[src/rtl/div_ctrl.sv]
// Fractional clock divider controller: a 32-bit phase accumulator
// run in bursts or continuously, with glitch-free step updates.
//
// Ports:
//   clk, rst        - clock, async active-high reset
//   cfg_valid/step  - step-update request (K, fo = K*fc/2^32)
//   cfg_ready       - step update can be accepted this cycle
//   start/burst_len - run request; burst_len periods, 0 = continuous
//   stop            - stop at the next period boundary
//   clk_out, tick   - divided clock and per-period pulse
//   busy, done      - running flag and end-of-run pulse
module div_ctrl #(
    parameter logic [31:0] RST_STEP = 32'h8000_0000,
    parameter int          CNT_W    = 16
) (
    input  logic             clk,
    input  logic             rst,
    input  logic             cfg_valid,
    input  logic [31:0]      cfg_step,
    output logic             cfg_ready,
    input  logic             start,
    input  logic [CNT_W-1:0] burst_len,
    input  logic             stop,
    output logic             clk_out,
    output logic             tick,
    output logic             busy,
    output logic             done
);

    typedef enum logic [1:0] {
        IDLE,
        RUN,
        STOPPING
    } state_t;

    state_t           state_q, state_d;
    logic [31:0]      acc_q, acc_d;
    logic [31:0]      step_q, step_d;
    logic [31:0]      shadow_q, shadow_d;
    logic             pend_q, pend_d;
    logic [CNT_W-1:0] rem_q, rem_d;
    logic             clk_out_q, clk_out_d;
    logic             tick_q, tick_d;
    logic             done_q, done_d;
    logic             busy_q, busy_d;

    logic [32:0]      sum;
    logic             carry;
    logic             idle;
    logic             cfg_acc;

    assign idle      = (state_q == IDLE);
    assign cfg_ready = idle || !pend_q;
    assign cfg_acc   = cfg_valid && cfg_ready;
    assign sum       = {1'b0, acc_q} + {1'b0, step_q};
    assign carry     = sum[32];

    always_comb begin
        state_d   = state_q;
        acc_d     = acc_q;
        step_d    = step_q;
        shadow_d  = shadow_q;
        pend_d    = pend_q;
        rem_d     = rem_q;
        clk_out_d = 1'b0;
        tick_d    = 1'b0;

        case (state_q)
            IDLE: begin
                if (cfg_acc) begin
                    step_d = cfg_step;
                end
                // Acceptance is judged on the step in force now.
                if (start && (step_q != '0)) begin
                    state_d = RUN;
                    acc_d   = '0;
                    rem_d   = burst_len;
                end
            end

            RUN, STOPPING: begin
                acc_d     = sum[31:0];
                clk_out_d = sum[31];
                tick_d    = carry;

                if ((state_q == RUN) && stop) begin
                    state_d = STOPPING;
                end

                // pend_q and cfg_acc are never both set here,
                // since cfg_ready is low while a shadow is pending.
                if (cfg_acc) begin
                    shadow_d = cfg_step;
                    pend_d   = 1'b1;
                end

                if (carry) begin
                    if (pend_q) begin
                        step_d = shadow_q;
                        pend_d = 1'b0;
                    end
                    // Final burst carry beats a coincident stop.
                    if ((state_q == STOPPING) ||
                        (rem_q == CNT_W'(1))) begin
                        state_d = IDLE;
                    end else if (rem_q != '0) begin
                        rem_d = rem_q - CNT_W'(1);
                    end
                end

                // Leaving the run: park the accumulator and retire
                // any deferred step so IDLE holds no pending update.
                if (state_d == IDLE) begin
                    acc_d     = '0;
                    clk_out_d = 1'b0;
                    rem_d     = '0;
                    pend_d    = 1'b0;
                    if (cfg_acc) begin
                        step_d = cfg_step;
                    end else if (pend_q) begin
                        step_d = shadow_q;
                    end
                end
            end

            default: begin
                state_d = IDLE;
                acc_d   = '0;
            end
        endcase

        busy_d = (state_d != IDLE);
        done_d = !idle && (state_d == IDLE);
    end

    always_ff @(posedge clk or posedge rst) begin
        if (rst) begin
            state_q   <= IDLE;
            acc_q     <= '0;
            step_q    <= RST_STEP;
            shadow_q  <= '0;
            pend_q    <= 1'b0;
            rem_q     <= '0;
            clk_out_q <= 1'b0;
            tick_q    <= 1'b0;
            done_q    <= 1'b0;
            busy_q    <= 1'b0;
        end else begin
            state_q   <= state_d;
            acc_q     <= acc_d;
            step_q    <= step_d;
            shadow_q  <= shadow_d;
            pend_q    <= pend_d;
            rem_q     <= rem_d;
            clk_out_q <= clk_out_d;
            tick_q    <= tick_d;
            done_q    <= done_d;
            busy_q    <= busy_d;
        end
    end

    assign clk_out = clk_out_q;
    assign tick    = tick_q;
    assign busy    = busy_q;
    assign done    = done_q;

endmodule

[config.mk]
export PLATFORM = ihp-sg13g2
export DESIGN_NAME = div_ctrl
export DESIGN_NICKNAME = d
export VERILOG_FILES = /design/src/rtl/div_ctrl.sv
export SDC_FILE = /design/constraint.sdc
export NUM_CORES = 1
export LEC_CHECK = 0
export BUFFER_PORTS_ARGS = -buffer_cell sg13g2_buf_2
export CORE_ASPECT_RATIO = 1.2
export CORE_UTILIZATION = 30
export DETAILED_ROUTE_END_ITERATION = 12
export HOLD_SLACK_MARGIN = 0.12
export PLACE_DENSITY = 0.57
export SETUP_SLACK_MARGIN = 0.4
export SYNTH_ARGS = -nofsm -noshare
export SYNTH_HDL_FRONTEND = slang
export SYNTH_SLANG_ARGS = --single-unit
[constraint.sdc]
create_clock -name clk -period 2.7 [get_ports clk]
set_input_delay 0.135 -clock clk [delete_from_list [all_inputs] [get_ports clk]]
set_output_delay 0.135 -clock clk [all_outputs]
set_load 0.01 [all_outputs]
[ihp-sg13g2_excerpts/config.mk]
# Excerpt of ihp-sg13g2/config.mk
# The design's config.mk overrides what is set with ?=.
export DONT_USE_CELLS += \
sg13g2_lgcp_1 \
sg13g2_sighold \
sg13g2_slgcp_1 \
sg13g2_dfrbp_2
export MIN_ROUTING_LAYER    ?= Metal2
export MAX_ROUTING_LAYER    ?= Metal5
[ihp-sg13g2_excerpts/tech.lef]
# Excerpt of ihp-sg13g2/lef/sg13g2_tech.lef
LAYER Metal2
  TYPE ROUTING ;
  DIRECTION VERTICAL ;
  PITCH 0.48 ;
  WIDTH 0.20 ;
END Metal2
LAYER Metal3
  TYPE ROUTING ;
  DIRECTION HORIZONTAL ;
  PITCH 0.42 ;
  WIDTH 0.20 ;
END Metal3
LAYER Metal4
  TYPE ROUTING ;
  DIRECTION VERTICAL ;
  PITCH 0.48 ;
  WIDTH 0.20 ;
END Metal4
LAYER Metal5
  TYPE ROUTING ;
  DIRECTION HORIZONTAL ;
  PITCH 0.42 ;
  WIDTH 0.20 ;
END Metal5
# Excerpt of ihp-sg13g2/lef/sg13g2_stdcell.lef
SITE CoreSite
  CLASS CORE ;
  SIZE 0.48 BY 3.78 ;
END CoreSite
[ihp-sg13g2_excerpts/setRC.tcl]
# Excerpt of ihp-sg13g2/setRC.tcl
# Resistance in kohm and capacitance in pF, per um of wire. Final timing uses extracted values instead.
set_layer_rc -layer Metal2 -resistance 2.53519E-03 -capacitance 1.69121E-04
set_layer_rc -layer Metal3 -resistance 1.54329E-03 -capacitance 1.82832E-04
set_layer_rc -layer Metal4 -resistance 6.31424E-04 -capacitance 1.66454E-04
set_layer_rc -layer Metal5 -resistance 6.84051E-04 -capacitance 8.57431E-05
set_wire_rc -signal -resistance 2.07259E-03 -capacitance 1.73072E-04
set_wire_rc -clock -resistance 2.48603E-03 -capacitance 1.44812E-04
[ihp-sg13g2_excerpts/cells.lib]
/* Excerpt of the cell library that the flow read, with its values unchanged. It holds, for a
   selection of cell families, the type with the most total area after synthesis of run 1. It also
   covers part of the worst setup path after synthesis of run 1. Delay tables are given for some
   arcs of that path, cut to the rows and columns near its slews and loads. Where several tables fit
   an arc's edges, the slowest sets its delay; tables that set no delay on this path are left out.
   The other tables are samples, cut to their first index points. Everything else is left out. */
/* ihp-sg13g2/lib/sg13g2_stdcell_typ_1p20V_25C.lib */
library (sg13g2_stdcell_typ_1p20V_25C) {
  delay_model : table_lookup;
  capacitive_load_unit (1,pf);
  leakage_power_unit : "1pW";
  time_unit : "1ns";
  voltage_unit : "1V";
  nom_temperature : 25;
  nom_voltage : 1.2;
  operating_conditions (sg13g2_stdcell_typ_1p20V_25C) {
    process : 1;
    temperature : 25;
    voltage : 1.2;
  }
  lu_table_template (TIMING_DELAY_7x7ds1) {
    variable_1 : input_net_transition;
    variable_2 : total_output_net_capacitance;
  }
  power_lut_template (passive_POWER_7x1ds1) {
    variable_1 : input_transition_time;
  }
  cell (sg13g2_a21o_1) {
    area : 12.7008;
    pin (X) {
      direction : "output";
      function : "((A1*A2)+B1)";
      timing () {
        related_pin : "A1";
        timing_sense : positive_unate;
        timing_type : combinational;
        when : "!B1";
        cell_fall (TIMING_DELAY_7x7ds1) {
          index_1 ("0.0186, 0.0966");
          index_2 ("0.001, 0.0234, 0.039");
          values ( \
            "0.0920313, 0.15567, 0.191379", \
            "0.121914, 0.18623, 0.222115" \
          );
        }
      }
    }
    pin (A1) {
      direction : "input";
      capacitance : 0.00271758;
    }
    pin (A2) {
      direction : "input";
      capacitance : 0.00280734;
    }
    pin (B1) {
      direction : "input";
      capacitance : 0.00263163;
    }
  }
  cell (sg13g2_a22oi_1) {
    area : 10.8486;
    cell_leakage_power : 138.865;
    pin (Y) {
      direction : "output";
      function : "!((A1*A2)+(B1*B2))";
    }
    pin (A1) {
      direction : "input";
      capacitance : 0.00310361;
    }
    pin (A2) {
      direction : "input";
      capacitance : 0.00309569;
    }
    pin (B1) {
      direction : "input";
      capacitance : 0.00303787;
    }
    pin (B2) {
      direction : "input";
      capacitance : 0.00301539;
    }
  }
  cell (sg13g2_and3_1) {
    area : 12.7008;
    pin (X) {
      direction : "output";
      function : "(A*B*C)";
      timing () {
        related_pin : "B";
        timing_sense : positive_unate;
        timing_type : combinational;
        cell_rise (TIMING_DELAY_7x7ds1) {
          index_1 ("0.0186, 0.0966");
          index_2 ("0.001, 0.0234");
          values ( \
            "0.0991048, 0.174572", \
            "0.129781, 0.205969" \
          );
        }
      }
    }
    pin (A) {
      direction : "input";
      capacitance : 0.00253572;
    }
    pin (B) {
      direction : "input";
      capacitance : 0.00251441;
    }
    pin (C) {
      direction : "input";
      capacitance : 0.00252248;
    }
  }
  cell (sg13g2_buf_4) {
    area : 14.5152;
    pin (X) {
      direction : "output";
      function : "A";
      timing () {
        related_pin : "A";
        timing_sense : positive_unate;
        timing_type : combinational;
        cell_rise (TIMING_DELAY_7x7ds1) {
          index_1 ("0.0186, 0.0966, 0.174, 0.3294");
          index_2 ("0.001, 0.0936");
          values ( \
            "0.0708627, 0.146472", \
            "0.112562, 0.189354", \
            "0.142069, 0.221334", \
            "0.186016, 0.270647" \
          );
        }
      }
    }
    pin (A) {
      direction : "input";
      capacitance : 0.00370215;
    }
  }
  cell (sg13g2_dfrbpq_1) {
    area : 48.9888;
    cell_leakage_power : 510.516;
    pin (Q) {
      direction : "output";
      function : "IQ";
      timing () {
        related_pin : "CLK";
        timing_sense : non_unate;
        timing_type : rising_edge;
        cell_rise (TIMING_DELAY_7x7ds1) {
          index_1 ("0.0186, 0.0966");
          index_2 ("0.001, 0.0234");
          values ( \
            "0.156312, 0.221556", \
            "0.193883, 0.259702" \
          );
        }
      }
    }
    pin (CLK) {
      direction : "input";
      capacitance : 0.00276968;
      internal_power () {
        rise_power (passive_POWER_7x1ds1) {
          index_1 ("0.0186, 0.0966");
          values ( \
            "0.0110468, 0.0106605" \
          );
        }
      }
    }
    pin (D) {
      direction : "input";
      capacitance : 0.00141962;
    }
    pin (RESET_B) {
      direction : "input";
      capacitance : 0.00508666;
    }
    ff (IQ,IQN) {
      clear : "RESET_B'";
      clocked_on : "CLK";
      next_state : "D";
    }
  }
  cell (sg13g2_mux2_1) {
    area : 18.144;
    cell_leakage_power : 246.339;
    pin (X) {
      direction : "output";
      function : "(!S*A0)+(S*A1)";
    }
    pin (A0) {
      direction : "input";
      capacitance : 0.00278055;
    }
    pin (A1) {
      direction : "input";
      capacitance : 0.00288461;
    }
    pin (S) {
      direction : "input";
      capacitance : 0.00505031;
    }
  }
  cell (sg13g2_nand2_2) {
    area : 10.8864;
    pin (Y) {
      direction : "output";
      function : "!(A*B)";
      timing () {
        related_pin : "B";
        timing_sense : negative_unate;
        timing_type : combinational;
        cell_fall (TIMING_DELAY_7x7ds1) {
          index_1 ("0.0186, 0.0966");
          index_2 ("0.001, 0.0468");
          values ( \
            "0.0335398, 0.133185", \
            "0.0573555, 0.170153" \
          );
        }
      }
    }
    pin (A) {
      direction : "input";
      capacitance : 0.00559162;
    }
    pin (B) {
      direction : "input";
      capacitance : 0.00571313;
    }
  }
  cell (sg13g2_nor2_1) {
    area : 7.2576;
    cell_leakage_power : 82.9235;
    pin (Y) {
      direction : "output";
      function : "!(A+B)";
    }
    pin (A) {
      direction : "input";
      capacitance : 0.00304068;
    }
    pin (B) {
      direction : "input";
      capacitance : 0.00291906;
    }
  }
  cell (sg13g2_o21ai_1) {
    area : 9.072;
    cell_leakage_power : 126.64;
    pin (Y) {
      direction : "output";
      function : "!((A1+A2)*B1)";
      timing () {
        related_pin : "A2";
        timing_sense : negative_unate;
        timing_type : combinational;
        cell_fall (TIMING_DELAY_7x7ds1) {
          index_1 ("0.174, 0.3294, 0.6408");
          index_2 ("0.001, 0.0234");
          values ( \
            "0.0752713, 0.197652", \
            "0.0903018, 0.244209", \
            "0.105905, 0.314431" \
          );
        }
      }
      timing () {
        related_pin : "B1";
        timing_sense : negative_unate;
        timing_type : combinational;
        when : "(!A1 * A2)";
        cell_rise (TIMING_DELAY_7x7ds1) {
          index_1 ("0.0186, 0.0966");
          index_2 ("0.001, 0.0234");
          values ( \
            "0.0262113, 0.103863", \
            "0.049992, 0.147256" \
          );
        }
      }
    }
    pin (A1) {
      direction : "input";
      capacitance : 0.00337155;
    }
    pin (A2) {
      direction : "input";
      capacitance : 0.0033406;
    }
    pin (B1) {
      direction : "input";
      capacitance : 0.00320963;
    }
  }
}
The excerpt's cells in the synthesized netlist of run 1

Instances and area:

| cell type                     | count | area of all instances (um^2) |
|---|---|---|
| dfrbpq_1                      | 119   | 5829.7 |
| o21ai_1                       | 118   | 1070.5 |
| mux2_1                        | 36    | 653.2 |
| a22oi_1                       | 55    | 596.7 |
| a21o_1                        | 40    | 508.0 |
| nor2_1                        | 61    | 442.7 |
| buf_4                         | 18    | 261.3 |
| and3_1                        | 5     | 63.5 |
| nand2_2                       | 2     | 21.8 |
| types not in the excerpt (27) | 510   | 4975.1 |
| total                         | 964   | 14422.4 |

Cell delays on the worst setup path before layout of run 1

No wires, ideal clock.

Kind: flip-flop to flip-flop
Clock arrival at the launching flip-flop: 0.0000 ns

Arcs:

| cell type | arc      | edge in and out | input transition (ns) | fanout | output load (pF) | arc delay (ns) | arrival at the output (ns) |
|---|---|---|---|---|---|---|---|
| dfrbpq_1  | CLK to Q | rise to rise    | 0.0000                | 1      | 0.0087           | 0.1698         | 0.1698 |
| buf_8     | A to X   | rise to rise    | 0.0467                | 6      | 0.0237           | 0.0784         | 0.2482 |
| nand2_2   | B to Y   | rise to fall    | 0.0266                | 2      | 0.0058           | 0.0465         | 0.2947 |
| a221oi_1  | B1 to Y  | fall to rise    | 0.0408                | 3      | 0.0093           | 0.1776         | 0.4723 |
| nand3_1   | B to Y   | rise to fall    | 0.1846                | 3      | 0.0091           | 0.1560         | 0.6283 |
| a221oi_1  | A1 to Y  | fall to rise    | 0.1159                | 3      | 0.0094           | 0.2161         | 0.8444 |
| o21ai_1   | A2 to Y  | rise to fall    | 0.1868                | 4      | 0.0113           | 0.1342         | 0.9786 |
| a21o_1    | A1 to X  | fall to fall    | 0.0939                | 1      | 0.0036           | 0.1282         | 1.1068 |
| buf_4     | A to X   | fall to fall    | 0.0296                | 7      | 0.0230           | 0.0830         | 1.1898 |
| a221oi_1  | A2 to Y  | fall to rise    | 0.0327                | 1      | 0.0039           | 0.1496         | 1.3394 |
| buf_4     | A to X   | rise to rise    | 0.1193                | 8      | 0.0239           | 0.1404         | 1.4797 |
| and3_1    | B to X   | rise to rise    | 0.0448                | 1      | 0.0087           | 0.1354         | 1.6152 |
| buf_8     | A to X   | rise to rise    | 0.0554                | 3      | 0.0520           | 0.0938         | 1.7090 |
| buf_16    | A to X   | rise to rise    | 0.0404                | 10     | 0.0315           | 0.0726         | 1.7816 |
| a22oi_1   | A2 to Y  | rise to fall    | 0.0228                | 1      | 0.0031           | 0.0590         | 1.8406 |
| o21ai_1   | B1 to Y  | fall to rise    | 0.0566                | 1      | 0.0014           | 0.0394         | 1.8800 |

Arrival: 1.8800 ns
Data required time: 2.5699 ns
Setup slack: 0.6899 ns

==> results by group, run 1 <==
Logic synthesis
  – Ys Warns: 1
  – Syn avg cell area: roughly 15 um2
  – Share of the synthesized area in the top cell type: between 40 and 50%
  – Syn nets: 1017
  – Ranking of synthesized cells by area: dfrbpq_1 (40%), o21ai_1 (7.4%), mux2_1 (4.5%), a22oi_1 (4.1%), a21o_1 (3.5%)
  – FF+latch count, synth: roughly 120
  – Main synth FF type: dfrbpq_1
  – Netlist cell types: 36
  – Synth area leader: dfrbpq_1
  – Register area share after synthesis: between 40% and 50%
  – Most frequent cell after synthesis: dfrbpq_1
  – Cells after Synth: 964
  – Commonest cells in the netlist: dfrbpq_1 (119), o21ai_1 (118), inv_1 (75), nor2_1 (61), nand2_1 (58)
  – Post-synthesis cell area: around 14000 um2

STA
  – Period utilisation layout: between 80% and 90%
  – Final min period: 2170 ps
  – Fin. Hold Viols: 0
  – Achievable frequency: between 0.4 and 0.5 GHz
  – Setup TNS: 0 ps
  – Max-fanout violation count: 1
  – Final setup violation count: 0
  – RSZ-0062 raised after global routing: true
  – Slew headroom: a little under nine tenths
  – Worst Skew: around 7.1 ps
  – Worst-Margin Slew: approximately 370 ps
  – Slew Limit Fails: 0
  – Final worst slack: between 500 and 600 ps

Routing
  – Residual DRC: 0
  – Routed WL per cell: 26.8 um
  – Total iterations of the first detailed-routing run: 4
  – Final wirelength: 31.2 mm
  – DRT antenna net count: 0
  – Vias: between 7k and 8k
  – Initial drt markers: approximately 390
  – Avg Vias per Cell: 6.38

Global routing
  – Total grt overflow: 0
  – Initial antenna violation count: 0
  – Total track usage: 6.38%
  – Vias in the first global route: approximately 7.4k
  – Largest net degree at the start of global routing: 17
  – First-pass GRT wire length: between 40 and 50 mm

CTS
  – H-tree depth: 5
  – Clk sinks: 119
  – CTS Buffer Depth: 3
  – Clk root buf: buf_8
  – Worst-path clk slew: ~20 ps
  – Num CTS Buffers: approximately 50
  – Clock latency at the later pin of the worst-skew pair: between 300 and 400 ps
  – TritonCTS clock tree: done

Placement
  – Detailed Place HPWL: 23.5 mm
  – Buffers on Ports: between 50 and 60
  – Routability cong.: between 0.4 and 0.5
  – Post-place setup slack: around 240 ps

Power and ir drop
  – Flop pwr share: a little over two fifths
  – P_leak: 1990 nW
  – Int Power: approximately 6.7 mW
  – Pwr dens: around 550 nW/um2
  – Max VDD drop: around 9.2 mV
  – Clock group share of total power: around a quarter
  – Switch Pwr: a little under 3 mW
  – Switching share of power: between 30 and 40%
  – Gate power share: between 30% and 40%

Setup path
  – CP startpoint kind: flop
  – Worst Setup End Kind: flop
  – WP data required: approximately 3000 ps
  – Data arrival, critical path: ~2400 ps
  – Crit Path Class: flop to flop
  – Worst-path fanout max: 8

Outcome
  – Failing checks: fanout limit
  – Status: complete, but fails checks

Floorplan
  – Rows: 63
  – Die X: between 200 and 250 um
  – Initial Util: 30.3%
  – Die H: roughly 280 um
  – Die ar.: 64700 um2
  – # Taps: 0
  – Io pins: 58
  – Core footprint: about 48000 um2

Finish
  – Nets: between 1k and 1.5k
  – Area grow syn2layout: 20.6%
  – Ant diodes: 0
  – Fraction of layout cells with a size suffix above 1: between 10% and 20%

Min path
  – HP Class: primary input to asynchronous set/reset pin

Run
  – MaxCap Viol Count: 0
## power by group through the flow
stage	logic, mW	registers (mW)	clock network, mW
2_1_floorplan	2.67	3.71	0
3_3_place_gp	2.82	4.02	0
3_5_place_dp	2.87	4.03	0
4_1_cts	2.94	4.02	2.51
5_1_grt	3.49	4.11	2.60
6_report	3.13	4.02	2.48
## worst max-delay path: stages (launching register included)
cell      delay, ps
dfrbpq_1        290
nor2_1          110
nor4_2          240
and3_1          170
and2_1           90
o21ai_1          90
a21o_2          210
a221oi_1        230
buf_2           140
a21oi_2          90
buf_8           110
buf_1            70
buf_1            60
a22oi_1          70
o21ai_1          50
## flip-flops by register name, summed over array words and instances, names as in the netlist
name      cells
acc_q        32
busy          1
clk_out       1
done          1
pend_q        1
rem_q        16
shadow_q     32
state_q       2
step_q       32
tick          1
## kinds of logic (layout without fill, tap and decap cells)
kind of cell | Yosys count | count (layout) | synth area share (%)
AOI/OAI and AO/OA | 275 | 275 | 19.6
xor gates and xnor gates | 35 | 35 | 3.52
buffers and inverters | 175 | 376 | 11.4
DFF | 119 | 119 | 40.4
muxes | 37 | 37 | 4.79
and+or+nand+nor | 323 | 323 | 20.3
## layout make-up
class | instances | area, um2
multi-input cells | 670 | 7020
inverters | 75 | 410
clock buffers | 49 | 1500
flip-flops and latches | 119 | 5850
clock inverters | 9 | 49.0
repair buffers | 243 | 2550
fillers | 3069 | 30200
## layer usage
metal	up-vias	wire length [um]	global-route usage [%]
Metal5	-	22	0
Metal4	2	1230	0.185
Metal3	160	13300	9.88
Metal2	3416	16600	16.0
Metal1	3857	-	-
## per-stage QoR
stage / instance area [um2] / cells / utilization [%] / power (mW) / hold WS, ps
2_1_floorplan: 14400 / 964 / - / 6.37 / 219
3_3_place_gp: 14500 / 1020 / 30.4 / 6.84 / 290
3_5_place_dp: 14500 / 1020 / 30.4 / 6.90 / 292
4_1_cts: 16900 / 1134 / 35.5 / 9.47 / 194
5_1_grt: 17400 / 1165 / 36.6 / 10.2 / 209
6_report: 17400 / 1165 / 36.6 / 9.64 / 211
## repair_timing
| action | 4_1_cts | 5_1_grt |
|---|---|---|
| hold endpoints to repair | 83 | 0 |
| gates resized for setup | 4 | 55 |
| hold buffers | 51 | 0 |
| setup endpoints to repair | 61 | 72 |
| setup buffers | 5 | 31 |
| pin swaps | 5 | 20 |
| cloned | 0 | 0 |
## worst paths after layout
check	endpoint	cells past startpoint	from	slack [ps]
min in group clk	step_q[31]	3	cfg_step[31]	300
setup / recovery	step_q[1]	14	step_q[19]	530
setup reg to reg	step_q[1]	14	step_q[19]	530
hold / removal	pend_q	3	rst	210
max in group asynchronous	step_q[5]	5	rst	1880
hold reg to reg	rem_q[6]	2	rem_q[6]	310
## cell usage in the layout, fill, tap and decap left out, types with 36 or more instances in the layout
cell	instances
mux2_1	36
a21o_1	39
a21oi_1	44
o21ai_1	118
nand2_1	58
dfrbpq_1	106
nor3_1	40
dlygate4sd3_1	51
nor2_1	59
buf_8	41
buf_2	74
a22oi_1	55
buf_1	106
inv_1	83
Power figures use the tool's default switching activity.
==> run 2: changes to the inputs <==
--- a/config.mk
+++ b/config.mk
@@ -10,7 +10,7 @@
 export CORE_UTILIZATION = 30
 export DETAILED_ROUTE_END_ITERATION = 12
 export HOLD_SLACK_MARGIN = 0.12
-export PLACE_DENSITY = 0.57
+export PLACE_DENSITY = 0.59
 export SETUP_SLACK_MARGIN = 0.4
 export SYNTH_ARGS = -nofsm -noshare
 export SYNTH_HDL_FRONTEND = slang
==> constraint.sdc (replaced) <==
create_clock -name clk -period 1.8 [get_ports clk]
set_input_delay 0.09 -clock clk [delete_from_list [all_inputs] [get_ports clk]]
set_output_delay 0.09 -clock clk [all_outputs]
set_load 0.01 [all_outputs]
==> run 2 against run 1 <==
The run ends with fanout limit, setup timing unresolved; via count is 8.5% higher; count of clock-buffer cells in the layout stayed put; worst hold slack worse by 28 ps; cell area is 13% higher; routed wire length is 6.9% higher; setup slack worse by 780 ps; critical path depth stayed put; global-route usage is 0.36 points higher; maximum frequency is 5.7% higher; register-to-register slack worse by 780 ps; non-clock buffer count is 184 higher; die area stayed put; critical endpoint is now acc_q[27].
==> results by group, run 2 (synthesis gave the netlist of run 1 again) <==
Routing
  – Initial drt markers: 423 (was 387)
  – Total iterations of the first detailed-routing run: 5 (was 4)
  – DRT antenna net count: 0 (unchanged)
  – Residual DRC: 0 (unchanged)
  – Routed WL per cell: 24.7 um (was 26.8 um)
  – Final wirelength: 33.3 mm (was 31.2 mm)
  – Avg Vias per Cell: 5.98 (was 6.38)
  – Vias: 8067 (was 7435)

Finish
  – Ant diodes: 0 (unchanged)
  – Nets: 1395 (was 1211)
  – Biggest regs: acc_q (32), shadow_q (32), step_q (32) (unchanged)
  – Commonest cells after routing, fill and taps aside: buf_1 (225), o21ai_1 (118), dfrbpq_1 (112) (was o21ai_1 (118), dfrbpq_1 (106), buf_1 (106))
  – Final Cell Area: 19700 um2 (was 17400 um2)
  – Area grow syn2layout: 36.4% (was 20.6%)
  – Fraction of layout cells with a size suffix above 1: 18.8% (was 14.5%)
  – Commonest non-fill, non-tap cell in the layout: buf_1 (was o21ai_1)
  – Non-Filler Instances: 1349 (was 1165)

Placement
  – Detailed Place HPWL: 25.0 mm (was 23.5 mm)
  – Routability cong.: 0.465 (was 0.463)
  – Dpl cells: 1199 (was 1020)
  – Placement Cell Area: 16300 um2 (was 14500 um2)
  – Post-place setup slack: -218 ps (was 238 ps)
  – Buffers on Ports: 57 (unchanged)

STA
  – RSZ-0062 raised after global routing: true (unchanged)
  – Final setup violation count: 86 (was 0)
  – Final min period: 2050 ps (was 2170 ps)
  – Worst Skew: 7.03 ps (was 7.10 ps)
  – Final worst slack: -253 ps (was 529 ps)
  – Period utilisation layout: 114% (was 80.4%)
  – Slew headroom: 87.2% (was 85.1%)
  – Worst-Margin Slew: 322 ps (was 374 ps)
  – Max-fanout violation count: 1 (unchanged)
  – Fin. Hold Viols: 0 (unchanged)
  – Slew Limit Fails: 0 (unchanged)
  – Achievable frequency: 0.487 GHz (was 0.461 GHz)

Power and ir drop
  – Max VDD drop: 12.4 mV (was 9.18 mV)
  – Total power: 15.8 mW (was 9.64 mW)
  – P_leak: 1890 nW (was 1990 nW)
  – Pwr dens: 802 nW/um2 (was 554 nW/um2)

CTS
  – Clk root buf: buf_8 (unchanged)
  – CTS Buffer Depth: 3 (unchanged)
  – Clk sinks: 119 (unchanged)
  – Num CTS Buffers: 49 (unchanged)
  – H-tree depth: 5 (unchanged)
  – Clock latency at the later pin of the worst-skew pair: 370 ps (about the same)
  – Worst-path clk slew: 20 ps (about the same)
  – TritonCTS clock tree: done (unchanged)

Setup path
  – Worst Setup End Kind: flop (unchanged)
  – Slowest CP cell: a221oi_1 (was dfrbpq_1)
  – Worst path max stage delay: 220 ps (was 290 ps)
  – CP Cell Sequence: nor2_2 -> a221oi_1 -> nand3_1 -> a221oi_1 -> o21ai_1 -> buf_1 -> buf_1 -> buf_2 -> buf_8 -> a21o_1 -> nand4_1 -> nand4_1 -> o21ai_1 -> mux4_1 (was nor2_1 -> nor4_2 -> and3_1 -> and2_1 -> o21ai_1 -> a21o_2 -> a221oi_1 -> buf_2 -> a21oi_2 -> buf_8 -> buf_1 -> buf_1 -> a22oi_1 -> o21ai_1)
  – Data arrival, critical path: 2310 ps (was 2420 ps)
  – CP startpoint kind: flop (unchanged)
  – Crit Path Class: flop to flop (unchanged)
  – Worst-path fanout max: 4 (was 8)
  – WP data required: 2060 ps (was 2950 ps)

Global routing
  – Initial antenna violation count: 0 (unchanged)
  – Total track usage: 6.74% (was 6.38%)
  – Total grt overflow: 0 (unchanged)
  – Vias in the first global route: 7997 (was 7412)
  – First-pass GRT wire length: 51.8 mm (was 48.6 mm)
  – Largest net degree at the start of global routing: 17 (unchanged)

Min path
  – HP Class: primary input to asynchronous set/reset pin (unchanged)

Outcome
  – Failing checks: fanout limit, setup timing (was fanout limit)
  – Status: complete, but fails checks (unchanged)

Floorplan
  – Core footprint: 47600 um2 (unchanged)
  – Die ar.: 64700 um2 (unchanged)
  – Initial Util: 30.3% (unchanged)
  – Die H: 275 um (unchanged)
  – Rows: 63 (unchanged)
  – Io pins: 58 (unchanged)
  – # Taps: 0 (unchanged)
  – Die X: 235 um (unchanged)

Run
  – MaxCap Viol Count: 0 (unchanged)
-- run 2: metrics by stage --
stage | TNS (ps) | utilization (%) | hold slack, ps
2_1_floorplan | -9110 | - | 174
3_3_place_gp | -9970 | 34.2 | 266
3_5_place_dp | -13150 | 34.2 | 274
4_1_cts | -10470 | 39.9 | 175
5_1_grt | -26960 | 41.4 | 146
6_report | -14250 | 41.4 | 183
-- run 2: timing repair --
action | CTS | global route
endpoints found under the hold margin | 83 | 0
endpoints found under the setup margin | 105 | 114
setup buffers | 17 | 24
gates resized for setup | 24 | 69
hold buffers | 51 | 0
pin swaps | 36 | 67
-- run 2: worst max-delay path, delay by kind of cell (launching register included) --
family / cells / cell delay (ps)
multiplexers: 1 / 180
AO/OA/AOI/OAI: 5 / 810
buffers and inverters: 4 / 310
AND/OR/NAND/NOR: 4 / 450
flip-flops: 1 / 190
-- run 2: power breakdown --
part / internal (mW) / switching, mW / total, mW
combinational: 3.11 / 3.14 / 6.25
sequential: 5.24 / 0.564 / 5.81
clock: 2.65 / 1.08 / 3.72
total: 11.0 / 4.78 / 15.8
-- run 2: final timing paths --
| kind | startpoint | to | slack, ps | cells after the start |
|---|---|---|---|---|
| max in group asynchronous | rst | step_q[15] | 1130 | 5 |
| worst max-delay path | acc_q[1] | acc_q[27] | -250 | 14 |
| worst min register to register | rem_q[6] | rem_q[6] | 300 | 2 |
| min in group clk | cfg_step[31] | step_q[31] | 270 | 3 |
| worst min-delay path | rst | step_q[27] | 180 | 3 |
| worst max register to register | acc_q[1] | acc_q[27] | -250 | 14 |
-- run 2: cell type report --
class / count / area (um2)
fill: 2945 / 27900
multi-input combinational: 670 / 7140
sequential: 119 / 5840
timing repair buffer: 427 / 4720
clock buffer: 49 / 1500
inverter: 75 / 412
clock inverter: 9 / 49.0
-- run 2: metal layers --
| layer | wire length (um) | vias up | global-route usage [%] |
|---|---|---|---|
| Metal1 | - | 4235 | - |
| Metal2 | 18600 | 3658 | 17.6 |
| Metal3 | 13600 | 174 | 10.0 |
| Metal4 | 1140 | 0 | 0 |
| Metal5 | 0 | - | 0 |
